<file path="config.mk">
export PLATFORM = asap7
export DESIGN_NAME = switch_debounce
export DESIGN_NICKNAME = d
export VERILOG_FILES = /design/src/rtl/switch_debounce.sv
export SDC_FILE = /design/constraint.sdc
export NUM_CORES = 1
export LEC_CHECK = 0
export BUFFER_PORTS_ARGS = -buffer_cell BUFx2_ASAP7_75t_R
export CAP_MARGIN = 10
export CELL_PAD_IN_SITES_DETAIL_PLACEMENT = 1
export CELL_PAD_IN_SITES_GLOBAL_PLACEMENT = 2
export CORE_MARGIN = 3
export CORE_UTILIZATION = 44
export CORNER = WC
export DETAILED_ROUTE_END_ITERATION = 10
export PLACE_DENSITY_LB_ADDON = 0.25
export REMOVE_ABC_BUFFERS = 1
export SETUP_SLACK_MARGIN = 5.0
export SYNTH_ARGS = -nofsm -noshare
export SYNTH_HDL_FRONTEND = slang
export SYNTH_SLANG_ARGS = --single-unit
export TNS_END_PERCENT = 100
</file>
<file path="constraint.sdc">
# times in ps, capacitances in fF
create_clock -name clk -period 985 [get_ports clk]
set_clock_uncertainty 20 [all_clocks]
set_input_delay 147.75 -clock clk [delete_from_list [all_inputs] [get_ports clk]]
set_output_delay 147.75 -clock clk [all_outputs]
set_load 10 [all_outputs]
</file>
<file path="src/rtl/switch_debounce.sv">
// Switch/button debouncer: two-flop synchronisers, a whole-vector switch
// debouncer with a change strobe, and a 4-state button FSM with a press pulse.
module switch_debounce #(
  parameter int DB_CNT = 500000,
  parameter int CNT_W  = 20
) (
  input  logic        clk,
  input  logic        rst,
  input  logic [15:0] sw_raw,
  input  logic        btn_raw,
  output logic [15:0] sw_stable,
  output logic        sw_changed,
  output logic        btn_level,
  output logic        btn_pulse
);

  // Terminal count: the input has been steady long enough once the counter sits here.
  localparam logic [CNT_W-1:0] LP_LAST = CNT_W'(DB_CNT - 1);

  typedef enum logic [1:0] {
    IDLE         = 2'd0,
    PRESS_WAIT   = 2'd1,
    HELD         = 2'd2,
    RELEASE_WAIT = 2'd3
  } btn_state_t;

  logic [15:0]      r_sw_s1, r_sw_s2;
  logic             r_btn_s1, r_btn_s2;
  logic [15:0]      r_cand;
  logic [CNT_W-1:0] r_sw_cnt;
  logic [CNT_W-1:0] r_btn_cnt;
  btn_state_t       r_state;
  btn_state_t       w_next;
  logic             w_cnt_clr;
  logic             w_cnt_inc;
  logic             w_pulse;
  logic             w_level;

  // Two-flop synchronisers; nothing below touches the raw pins.
  always_ff @(posedge clk) begin
    if (rst) begin
      r_sw_s1  <= '0;
      r_sw_s2  <= '0;
      r_btn_s1 <= 1'b0;
      r_btn_s2 <= 1'b0;
    end else begin
      r_sw_s1  <= sw_raw;
      r_sw_s2  <= r_sw_s1;
      r_btn_s1 <= btn_raw;
      r_btn_s2 <= r_btn_s1;
    end
  end

  // Switch vector debounce: any bit change restarts the count for the whole vector.
  always_ff @(posedge clk) begin
    if (rst) begin
      r_cand     <= '0;
      r_sw_cnt   <= '0;
      sw_stable  <= '0;
      sw_changed <= 1'b0;
    end else begin
      sw_changed <= 1'b0;
      if (r_sw_s2 != r_cand) begin
        r_cand   <= r_sw_s2;
        r_sw_cnt <= '0;
      end else if (r_sw_cnt != LP_LAST) begin
        r_sw_cnt <= r_sw_cnt + 1'b1;
      end else if (r_cand != sw_stable) begin
        sw_stable  <= r_cand;
        sw_changed <= 1'b1;
      end
    end
  end

  // Button FSM next state; a release bounce while held returns to HELD silently.
  always_comb begin
    w_next    = r_state;
    w_cnt_clr = 1'b0;
    w_cnt_inc = 1'b0;
    w_pulse   = 1'b0;
    case (r_state)
      IDLE: begin
        if (r_btn_s2) begin
          w_next    = PRESS_WAIT;
          w_cnt_clr = 1'b1;
        end
      end
      PRESS_WAIT: begin
        if (!r_btn_s2) begin
          w_next = IDLE;
        end else if (r_btn_cnt == LP_LAST) begin
          w_next  = HELD;
          w_pulse = 1'b1;
        end else begin
          w_cnt_inc = 1'b1;
        end
      end
      HELD: begin
        if (!r_btn_s2) begin
          w_next    = RELEASE_WAIT;
          w_cnt_clr = 1'b1;
        end
      end
      RELEASE_WAIT: begin
        if (r_btn_s2) begin
          w_next = HELD;
        end else if (r_btn_cnt == LP_LAST) begin
          w_next = IDLE;
        end else begin
          w_cnt_inc = 1'b1;
        end
      end
      default: w_next = IDLE;
    endcase
    w_level = (w_next == HELD) || (w_next == RELEASE_WAIT);
  end

  // Button state, counter and registered outputs (level and pulse rise together).
  always_ff @(posedge clk) begin
    if (rst) begin
      r_state   <= IDLE;
      r_btn_cnt <= '0;
      btn_level <= 1'b0;
      btn_pulse <= 1'b0;
    end else begin
      r_state   <= w_next;
      btn_level <= w_level;
      btn_pulse <= w_pulse;
      if (w_cnt_clr)
        r_btn_cnt <= '0;
      else if (w_cnt_inc)
        r_btn_cnt <= r_btn_cnt + 1'b1;
    end
  end

endmodule

</file>
==> results of run 1 <==
-- layout make-up --
cell class,instances,area (um2),share of cell area [%]
clock buffers,9,0.919,1.27
clock inverters,7,1.85,2.56
inverters,46,2.01,2.78
multi-input cells,279,30.1,41.5
flip-flops and latches,110,32.1,44.3
well taps,88,2.57,3.54
repair buffers,40,2.92,4.03
-- final timing paths --
| check | start | end |
|---|---|---|
| worst max-delay path | r_cand[13] | r_sw_cnt[19] |
| worst min-delay path | sw_raw[1] | r_sw_s1[1] |
| worst max register to register | r_cand[13] | r_sw_cnt[19] |
| worst min register to register | r_sw_s1[3] | r_sw_s2[3] |
-- cell usage after synthesis, drive strengths merged --
cell type	count	area, um2
DFFHQN	110	32.1
OAI21	13	1.52
OR3	21	1.84
BUF	43	3.18
AND5	2	0.233
AND2	39	3.41
AND4	5	0.510
OR4	28	2.86
OR5	10	1.17
NOR2	42	3.67
AND3	17	1.50
XOR2	30	4.81
AOI21	3	0.350
XNOR2	20	3.21
NAND2	15	1.31
INV	46	2.01
OA21	1	0.102
OA211	21	2.45
NOR3	1	0.160
AO21	1	0.0875
OR2	10	0.875
-- stage by stage --
| stage | utilization, % | setup WS [ps] | area (um2) |
|---|---|---|---|
| after floorplan | - | 409 | 64.2 |
| after global placement | 47.6 | 373 | 69.6 |
| after detailed placement | 47.6 | 368 | 69.6 |
| after CTS | 49.5 | 358 | 72.4 |
| after global routing | 49.5 | 332 | 72.4 |
| final | 49.5 | 360 | 72.4 |
-- kinds of logic after synthesis --
| group | after synthesis |
|---|---|
| flip-flops | 110 |
| XOR/XNOR | 50 |
| AO/OA/AOI/OAI | 39 |
| AND/OR/NAND/NOR | 190 |
| buffers and inverters | 89 |
-- state kept, by name, summed over array words and instances (netlist names) --
register / cells
r_btn_s2: 1
r_btn_cnt: 20
r_sw_s2: 16
btn_pulse: 1
r_sw_s1: 16
r_sw_cnt: 20
btn_level: 1
r_btn_s1: 1
sw_changed: 1
sw_stable: 16
r_state: 1
r_cand: 16
-- power by group through the flow --
stage / Sequential [mW] / Combinational [mW] / Clock, mW
2_1_floorplan: 0.111 / 0.00705 / 0
3_3_place_gp: 0.111 / 0.00987 / 0
3_5_place_dp: 0.111 / 0.00993 / 0
4_1_cts: 0.107 / 0.00995 / 0.0614
5_1_grt: 0.107 / 0.0104 / 0.0641
6_report: 0.107 / 0.00986 / 0.0595
-- worst reg2reg max path: stages (launching register included) --
cell and delay (ps):
DFFHQNx1 107, XOR2x2 56, OR4x1 53, OR5x1 62
OR3x1 44, BUFx2 62, NOR2x1 112, AND3x2 84
-- routing by layer --
layer  GRT usage [%]  wire (um)  part of all wire [%]
M7                 0          0                     0
M2              8.31        458                    42
M6                 0          0                     0
M5              1.46         41                   3.7
M4              2.62        100                   9.1
M3              7.35        494                    45
==> flow_metrics.env, run 1 <==
export IMPL_dp_cells=563
export IMPL_fin_crit_sh_pct=63.4
export IMPL_synthSimpleGateAreaFrac_pct=26.1
export IMPL_grt_max_degree=23
export IMPL_cts_root_buf="BUFx4"
export IMPL_power_mw=0.176
export IMPL_internal_power_mw=0.128
export IMPL_clk_pin_slew_ps=56
export IMPL_initial_core_util_pct=46.0
export IMPL_gr_usage_all_layers_pct=4.02
export IMPL_vdd_ir_drop_max_mv=0.852
export IMPL_yosys_warnings=1
export IMPL_worstPathCellList="XOR2x2, OR4x1, OR5x1, OR3x1, BUFx2, NOR2x1, AND3x2"
export IMPL_worstPathRequired_ps=1044
export IMPL_synth_comb_area_leader="simple AND/OR/NAND/NOR gates"
export IMPL_clock_latency_ps=105
export IMPL_min_path_cells=2
export IMPL_switching_share_pct=26.5
export IMPL_gp_congestion=0.530
export IMPL_pin_count=38
export IMPL_slew_headroom_pct=32.4
export IMPL_layout_cells_non_filler=579
export IMPL_clock_sinks=110
export IMPL_hpwl_um=825
export IMPL_grt_pass1_vias=3604
export IMPL_rows=44
export IMPL_grt_pass1_wl_um=1750
export IMPL_max_slew_worst_pin_slew_ps=216
export IMPL_max_freq_mhz=1600
export IMPL_hold_violations=0
export IMPL_status="finished, final reports clean"
export IMPL_final_cell_mix="110 x DFFHQNx1, 46 x INVx1, 42 x NOR2x1"
export IMPL_cap_violations=0
export IMPL_worst_r2r_path_depth=7
export IMPL_rrSetupSlack_ps=360
export IMPL_dr_pass1_iters=2
export IMPL_cp_max_fo=20
export IMPL_grt_overflow=0
export IMPL_setup_viol=0
export IMPL_io_buffers=37
export IMPL_sequentialPowerShare_pct=60.6
export IMPL_max_stage_delay_ps=111
export IMPL_slew_viol_final=0
export IMPL_worstSetupPathType="reg2reg"
export IMPL_synth_seq_cells=110
export IMPL_synthDistinctLibCells=23
export IMPL_dieArea_um2=337
export IMPL_cts_buffer_depth=2
export IMPL_viasPerCell=6.39
export IMPL_avgSynthCellArea_um2=0.141
export IMPL_arrival_ps=684
export IMPL_netlist_area_um2=67.3
export IMPL_die_x_um=18.4
export IMPL_postCtsSetupRepairBufs=0
export IMPL_ctsResizeCount=0
export IMPL_core_area_um2=146
export IMPL_routed_via_count=3698
export IMPL_area_growth_pct=7.54
export IMPL_tns_ps=0
export IMPL_synthCells=478
export IMPL_critical_path_slowest_cell="NOR2x1"
export IMPL_drive_gt1_share_pct=36.3
export IMPL_comb_power_share_pct=5.6
export IMPL_path_delay_family="simple AND/OR/NAND/NOR gates"
export IMPL_cts_tree="built"
export IMPL_crit_cells=7
export IMPL_nets=505
export IMPL_die_y_um=18.4
export IMPL_min_period_ps=625
export IMPL_avgRoutedWirePerCell_um=1.89
export IMPL_cts_buffers=9
export IMPL_critPathLaunchType="flop"
export IMPL_rsz0062_at_grt="no"
export IMPL_hold_buffers=0
export IMPL_pwr_share_clk_pct=33.8
export IMPL_drt_iter0_drc=75
export IMPL_min_path_type="in2reg"
export IMPL_fin_hold_ws_ps=43.2
export IMPL_p_sw_mw=0.0467
export IMPL_powerDensity_nw_per_um2=2430
export IMPL_antenna_cells=0
export IMPL_synth_adder_area_share_pct=0
export IMPL_drc=0
export IMPL_p_leak_nw=908
export IMPL_final_common_cell="DFFHQNx1"
export IMPL_timing_critical_path_buf_inv=1
export IMPL_synth_compound_area_share_pct=6.69
export IMPL_synth_xor_area_share_pct=11.9
export IMPL_htreeDepth=3
export IMPL_ant_nets=0
export IMPL_fillers=909
export IMPL_postRouteWirelength_um=1100
export IMPL_ys_seq_area_share_pct=47.6
export IMPL_endpoint_kind="flop"
No activity file was read; power rests on OpenSTA's default activity.
==> inputs of run 2 (changes only) <==
--- a/config.mk
+++ b/config.mk
@@ -10,7 +10,7 @@
 export CELL_PAD_IN_SITES_DETAIL_PLACEMENT = 1
 export CELL_PAD_IN_SITES_GLOBAL_PLACEMENT = 2
 export CORE_MARGIN = 3
-export CORE_UTILIZATION = 44
+export CORE_UTILIZATION = 37
 export CORNER = WC
 export DETAILED_ROUTE_END_ITERATION = 10
 export PLACE_DENSITY_LB_ADDON = 0.25
==> constraint.sdc (replaced) <==
# times in ps, capacitances in fF
create_clock -name clk -period 550 [get_ports clk]
set_clock_uncertainty 20 [all_clocks]
set_input_delay 82.5 -clock clk [delete_from_list [all_inputs] [get_ports clk]]
set_output_delay 82.5 -clock clk [all_outputs]
set_load 10 [all_outputs]
==> run 2 against run 1 <==
Net effect: count of clock-buffer cells in the layout rose by 2; clock power rose by 85%; power rose by 82%; routed wire length rose by 5.5%; cell count rose by 8.5%; via count rose by 5.2%; largest power group unchanged.
==> flow_metrics.env, run 2 (synthesized netlist as in run 1, its figures left out) <==
export IMPL_status="finished, final reports clean"
export IMPL_min_path_type="in2reg"
export IMPL_io_buffers=37
export IMPL_ant_nets=0
export IMPL_cts_buffer_depth=2
export IMPL_core_area_um2=178
export IMPL_area_growth_pct=11.5
export IMPL_clock_sinks=110
export IMPL_clock_latency_ps=99
export IMPL_slew_viol_final=0
export IMPL_cp_common_cell="OR4x1"
export IMPL_clk_pin_slew_ps=49
export IMPL_cap_violations=0
export IMPL_worstSetupPathType="reg2reg"
export IMPL_grt_pass1_vias=3839
export IMPL_critical_path_slowest_cell="DFFHQNx1"
export IMPL_rsz0062_at_grt="no"
export IMPL_cts_root_buf="BUFx4"
export IMPL_die_y_um=19.5
export IMPL_avgRoutedWirePerCell_um=1.84
export IMPL_nets=544
export IMPL_postCtsSetupRepairBufs=0
export IMPL_max_slew_worst_pin_slew_ps=215
export IMPL_grt_overflow=0
export IMPL_drive_gt1_share_pct=41.1
export IMPL_slew_headroom_pct=32.7
export IMPL_arrival_ps=608
export IMPL_cp_max_fo=8
export IMPL_routed_via_count=3892
export IMPL_hpwl_um=858
export IMPL_antenna_cells=0
export IMPL_reg_largest_list="r_btn_cnt: 20 flops, r_sw_cnt: 20 flops"
export IMPL_fillers=1057
export IMPL_min_path_cells=2
export IMPL_hold_violations=0
export IMPL_setup_viol=0
export IMPL_initial_core_util_pct=37.8
export IMPL_vdd_ir_drop_max_mv=1.83
export IMPL_drt_iter0_drc=76
export IMPL_dr_pass1_iters=2
export IMPL_final_common_cell="DFFHQNx1"
export IMPL_powerDensity_nw_per_um2=4270
export IMPL_final_cell_mix="110 x DFFHQNx1, 76 x BUFx2, 45 x INVx1"
export IMPL_max_stage_delay_ps=101
export IMPL_dieArea_um2=380
export IMPL_power_mw=0.321
export IMPL_endpoint_kind="flop"
export IMPL_htreeDepth=3
export IMPL_viasPerCell=6.20
export IMPL_cts_buffers=9
export IMPL_fin_hold_ws_ps=8.16
export IMPL_worst_r2r_path_depth=7
export IMPL_gp_congestion=0.498
export IMPL_pin_count=38
export IMPL_grt_pass1_wl_um=1870
export IMPL_worstPathRequired_ps=626
export IMPL_min_period_ps=532
export IMPL_rows=49
export IMPL_postRouteWirelength_um=1160
export IMPL_rrSetupSlack_ps=18
export IMPL_grt_max_degree=37
export IMPL_p_leak_nw=967
export IMPL_fin_crit_sh_pct=96.7
export IMPL_die_x_um=19.5
export IMPL_gr_usage_all_layers_pct=3.75
export IMPL_max_freq_mhz=1880
export IMPL_worstPathCellList="XOR2x2, OR4x1, OR5x1, OR3x1, BUFx2, OR4x1, OA211x2"
export IMPL_drc=0
export IMPL_cts_tree="built"
export IMPL_critPathLaunchType="flop"
==> run 2: critical path: cells and delay by family, from the launching register on <==
kind                      cells  cell delay [ps]
AOI/OAI and AO/OA             1               56
xor gates and xnor gates      1               48
buffers and inverters         1               55
DFF                           1              101
and+or+nand+nor               4              245
==> run 2: cell type report <==
class | count | area (um2) | area share (%)
clock buffers | 11 | 1.56 | 2.08
clock inverters | 5 | 0.642 | 0.854
inverters | 46 | 2.03 | 2.70
multi-input cells | 279 | 30.1 | 40.0
flip-flops and latches | 110 | 32.1 | 42.7
well taps | 98 | 2.86 | 3.81
repair buffers | 79 | 5.86 | 7.81
==> run 2: layer usage <==
layer | part of all wire, % | track usage, % | wire length, um | vias to the layer above
M1 | - | - | - | 1643
M2 | 45 | 8.35 | 519 | 2116
M3 | 46 | 7.07 | 530 | 104
M4 | 6.7 | 1.96 | 78 | 29
M5 | 2.4 | 0.892 | 28 | 0
M6 | 0 | 0 | 0 | 0
M7 | 0 | 0 | 0 | -
==> run 2: where the power goes <==
group	internal [mW]	total (mW)	switching [mW]	leakage, nW
Combinational	0.0102	0.0200	0.00913	645
Sequential	0.188	0.191	0.00258	287
Clock	0.0474	0.110	0.0626	35.8
==> run 2: final timing paths <==
check | from | endpoint
min reg2reg | r_sw_s1[3] | r_sw_s2[3]
max reg2reg | r_cand[6] | sw_stable[12]
max | r_cand[6] | sw_stable[12]
min | rst | r_btn_s2
==> run 2: through the flow <==
stage | instances | TNS [ps] | util (%) | cell area (um2) | setup slack [ps]
floorplan | 435 | -249 | - | 64.2 | -26.4
global placement | 595 | 0 | 40.3 | 71.6 | 34.3
detailed placement | 595 | 0 | 40.3 | 71.6 | 26.6
CTS | 628 | 0 | 42.2 | 75.1 | 17.3
global route | 628 | 0 | 42.2 | 75.1 | 5.83
finish | 628 | 0 | 42.2 | 75.1 | 18.2
==> run 2: timing repair <==
item,CTS,global route
hold buffers,17,0
setup endpoints to repair,0,0
endpoints found under the hold margin,17,0
resized for setup,0,0
==> inputs of run 3 (changes only) <==
--- a/config.mk
+++ b/config.mk
@@ -9,11 +9,12 @@
 export CAP_MARGIN = 10
 export CELL_PAD_IN_SITES_DETAIL_PLACEMENT = 1
 export CELL_PAD_IN_SITES_GLOBAL_PLACEMENT = 2
-export CORE_MARGIN = 3
+export CORE_MARGIN = 1
 export CORE_UTILIZATION = 37
 export CORNER = WC
 export DETAILED_ROUTE_END_ITERATION = 10
 export PLACE_DENSITY_LB_ADDON = 0.25
+export RECOVER_POWER = 100
 export REMOVE_ABC_BUFFERS = 1
 export SETUP_SLACK_MARGIN = 5.0
 export SYNTH_ARGS = -nofsm -noshare
==> run 3 against run 2 <==
Net effect: the run now ends with max-slew violations unresolved; global-route usage increased by 2.0 points; via count increased by 0.39%; sequential power about the same; combinational power increased by 7%.
==> flow_metrics.env, run 3 (synthesized netlist as in run 1, its figures left out) <==
export IMPL_reg_largest_list="r_btn_cnt: 20 flops, r_sw_cnt: 20 flops"
export IMPL_p_leak_nw=973
export IMPL_die_y_um=15.5
export IMPL_violations="max-slew violations"
export IMPL_post_place_ws_ps=20.6
export IMPL_dr_pass1_iters=2
export IMPL_dp_cells=594
export IMPL_hp_start="sw_raw[3]"
export IMPL_timing_rr_start="r_sw_s2[6]"
export IMPL_max_freq_mhz=1860
export IMPL_routed_via_count=3907
export IMPL_hpwl_um=781
export IMPL_min_period_ps=537
export IMPL_worstPathCellList="XOR2x2, OR4x1, OR5x1, OR3x1, BUFx2, OR4x1, OA211x2"
export IMPL_vdd_ir_drop_max_mv=1.67
export IMPL_cts_buffers=9
export IMPL_initial_core_util_pct=37.8
export IMPL_worstPathRequired_ps=628
export IMPL_htreeDepth=3
export IMPL_multi_input_area_um2=30.1
export IMPL_io_buffers=37
export IMPL_setup_viol=0
export IMPL_fin_crit_sh_pct=97.6
export IMPL_gr_usage_all_layers_pct=5.71
export IMPL_max_stage_delay_ps=99
export IMPL_grt_pass1_wl_um=1780
export IMPL_critical_path_slowest_cell="DFFHQNx1"
export IMPL_grt_pass1_vias=3830
export IMPL_grt_max_degree=37
export IMPL_worst_r2r_path_depth=7
export IMPL_layout_area_seq_um2=32.1
export IMPL_tns_ps=0
export IMPL_cap_violations=0
export IMPL_clock_latency_ps=102
export IMPL_max_slew_worst_pin_slew_ps=345
export IMPL_cts_root_buf="BUFx4"
export IMPL_cts_buffer_depth=2
export IMPL_r2r_end="sw_stable[2]"
export IMPL_grt_overflow=0
export IMPL_cp_common_cell="OR4x1"
export IMPL_clock_sinks=110
export IMPL_drive_gt1_share_pct=42.5
export IMPL_arrival_ps=615
export IMPL_core_area_um2=178
export IMPL_endpoint_kind="flop"
export IMPL_die_x_um=15.5
export IMPL_min_path_type="in2reg"
export IMPL_crit_start="r_sw_s2[6]"
export IMPL_gp_congestion=0.512
export IMPL_status="complete, but fails checks"
export IMPL_powerDensity_nw_per_um2=4120
export IMPL_avgRoutedWirePerCell_um=1.72
export IMPL_final_cell_mix="110 x DFFHQNx1, 90 x BUFx2, 46 x INVx1"
export IMPL_antenna_cells=0
export IMPL_rrSetupSlack_ps=13
export IMPL_worst_slack_ps=13.1
export IMPL_drc=0
export IMPL_clk_pin_slew_ps=53
export IMPL_final_common_cell="DFFHQNx1"
export IMPL_nets=558
export IMPL_layout_cells_non_filler=642
export IMPL_fin_hold_ws_ps=8.96
export IMPL_slew_viol_final=37
export IMPL_cts_tree="built"
export IMPL_final_cell_area_um2=76.4
export IMPL_rsz0062_at_grt="no"
export IMPL_slew_headroom_pct=-7.97
export IMPL_area_growth_pct=13.5
export IMPL_viasPerCell=6.09
export IMPL_worstSetupPathType="reg2reg"
export IMPL_rows=49
export IMPL_fillers=1066
export IMPL_endpoint="sw_stable[2]"
export IMPL_drt_iter0_drc=78
export IMPL_dieArea_um2=240
export IMPL_ant_nets=0
export IMPL_cp_max_fo=9
export IMPL_pin_count=38
export IMPL_postRouteWirelength_um=1110
export IMPL_hold_violations=0
export IMPL_place_area_um2=71.6
export IMPL_critPathLaunchType="flop"
## run 3: final cells by class
class / instances / area share, %
Sequential cell: 110 / 42.0
Tap cell: 98 / 3.74
Clock inverter: 7 / 2.08
Multi-Input combinational cell: 279 / 39.4
Clock buffer: 9 / 1.20
Inverter: 46 / 2.63
Timing Repair Buffer: 93 / 9.01
## run 3: repair_timing
| action | in CTS | in global routing |
|---|---|---|
| hold endpoints to repair | 17 | 13 |
| hold buffers | 17 | 13 |
| setup buffers | 0 | 2 |
| resized for setup | 0 | 0 |
| setup endpoints to repair | 0 | 2 |
## run 3: power by group
part           switching (mW)  total [mW]  internal (mW)  leakage [nW]
sequential            0.00251       0.191          0.188           287
combinational         0.00940      0.0215         0.0115           656
clock                  0.0707       0.103         0.0322          30.6
## run 3: worst min path at each step
stage,end,cells past startpoint
2_1_floorplan,r_btn_s2,1
3_3_place_gp,r_sw_s2[5],1
3_5_place_dp,r_sw_s2[9],1
4_1_cts,r_sw_s1[12],3
5_1_grt,r_sw_s1[10],3
6_report,r_sw_s1[3],3
## run 3: layer usage
| metal | wire, um | part of all wire, % | track usage, % |
|---|---|---|---|
| M7 | 0 | 0 | 0 |
| M3 | 521 | 47 | 10.8 |
| M4 | 55 | 5.0 | 2.42 |
| M6 | 0 | 0 | 0 |
| M5 | 28 | 2.5 | 1.55 |
| M2 | 501 | 45 | 13.2 |
## run 3: worst max-delay path, delay by kind of cell (launching register included)
family	cells	cell delay, ps
AOI/OAI and AO/OA	1	54
xor gates and xnor gates	1	50
buffers and inverters	1	59
DFF	1	99
and+or+nand+nor	4	248
## run 3: metrics by stage
stage | util [%] | power, mW
after global placement | 40.2 | 0.217
final | 42.9 | 0.315
after CTS | 42.3 | 0.317
after floorplan | - | 0.211
after global routing | 42.9 | 0.325
after detailed placement | 40.2 | 0.217
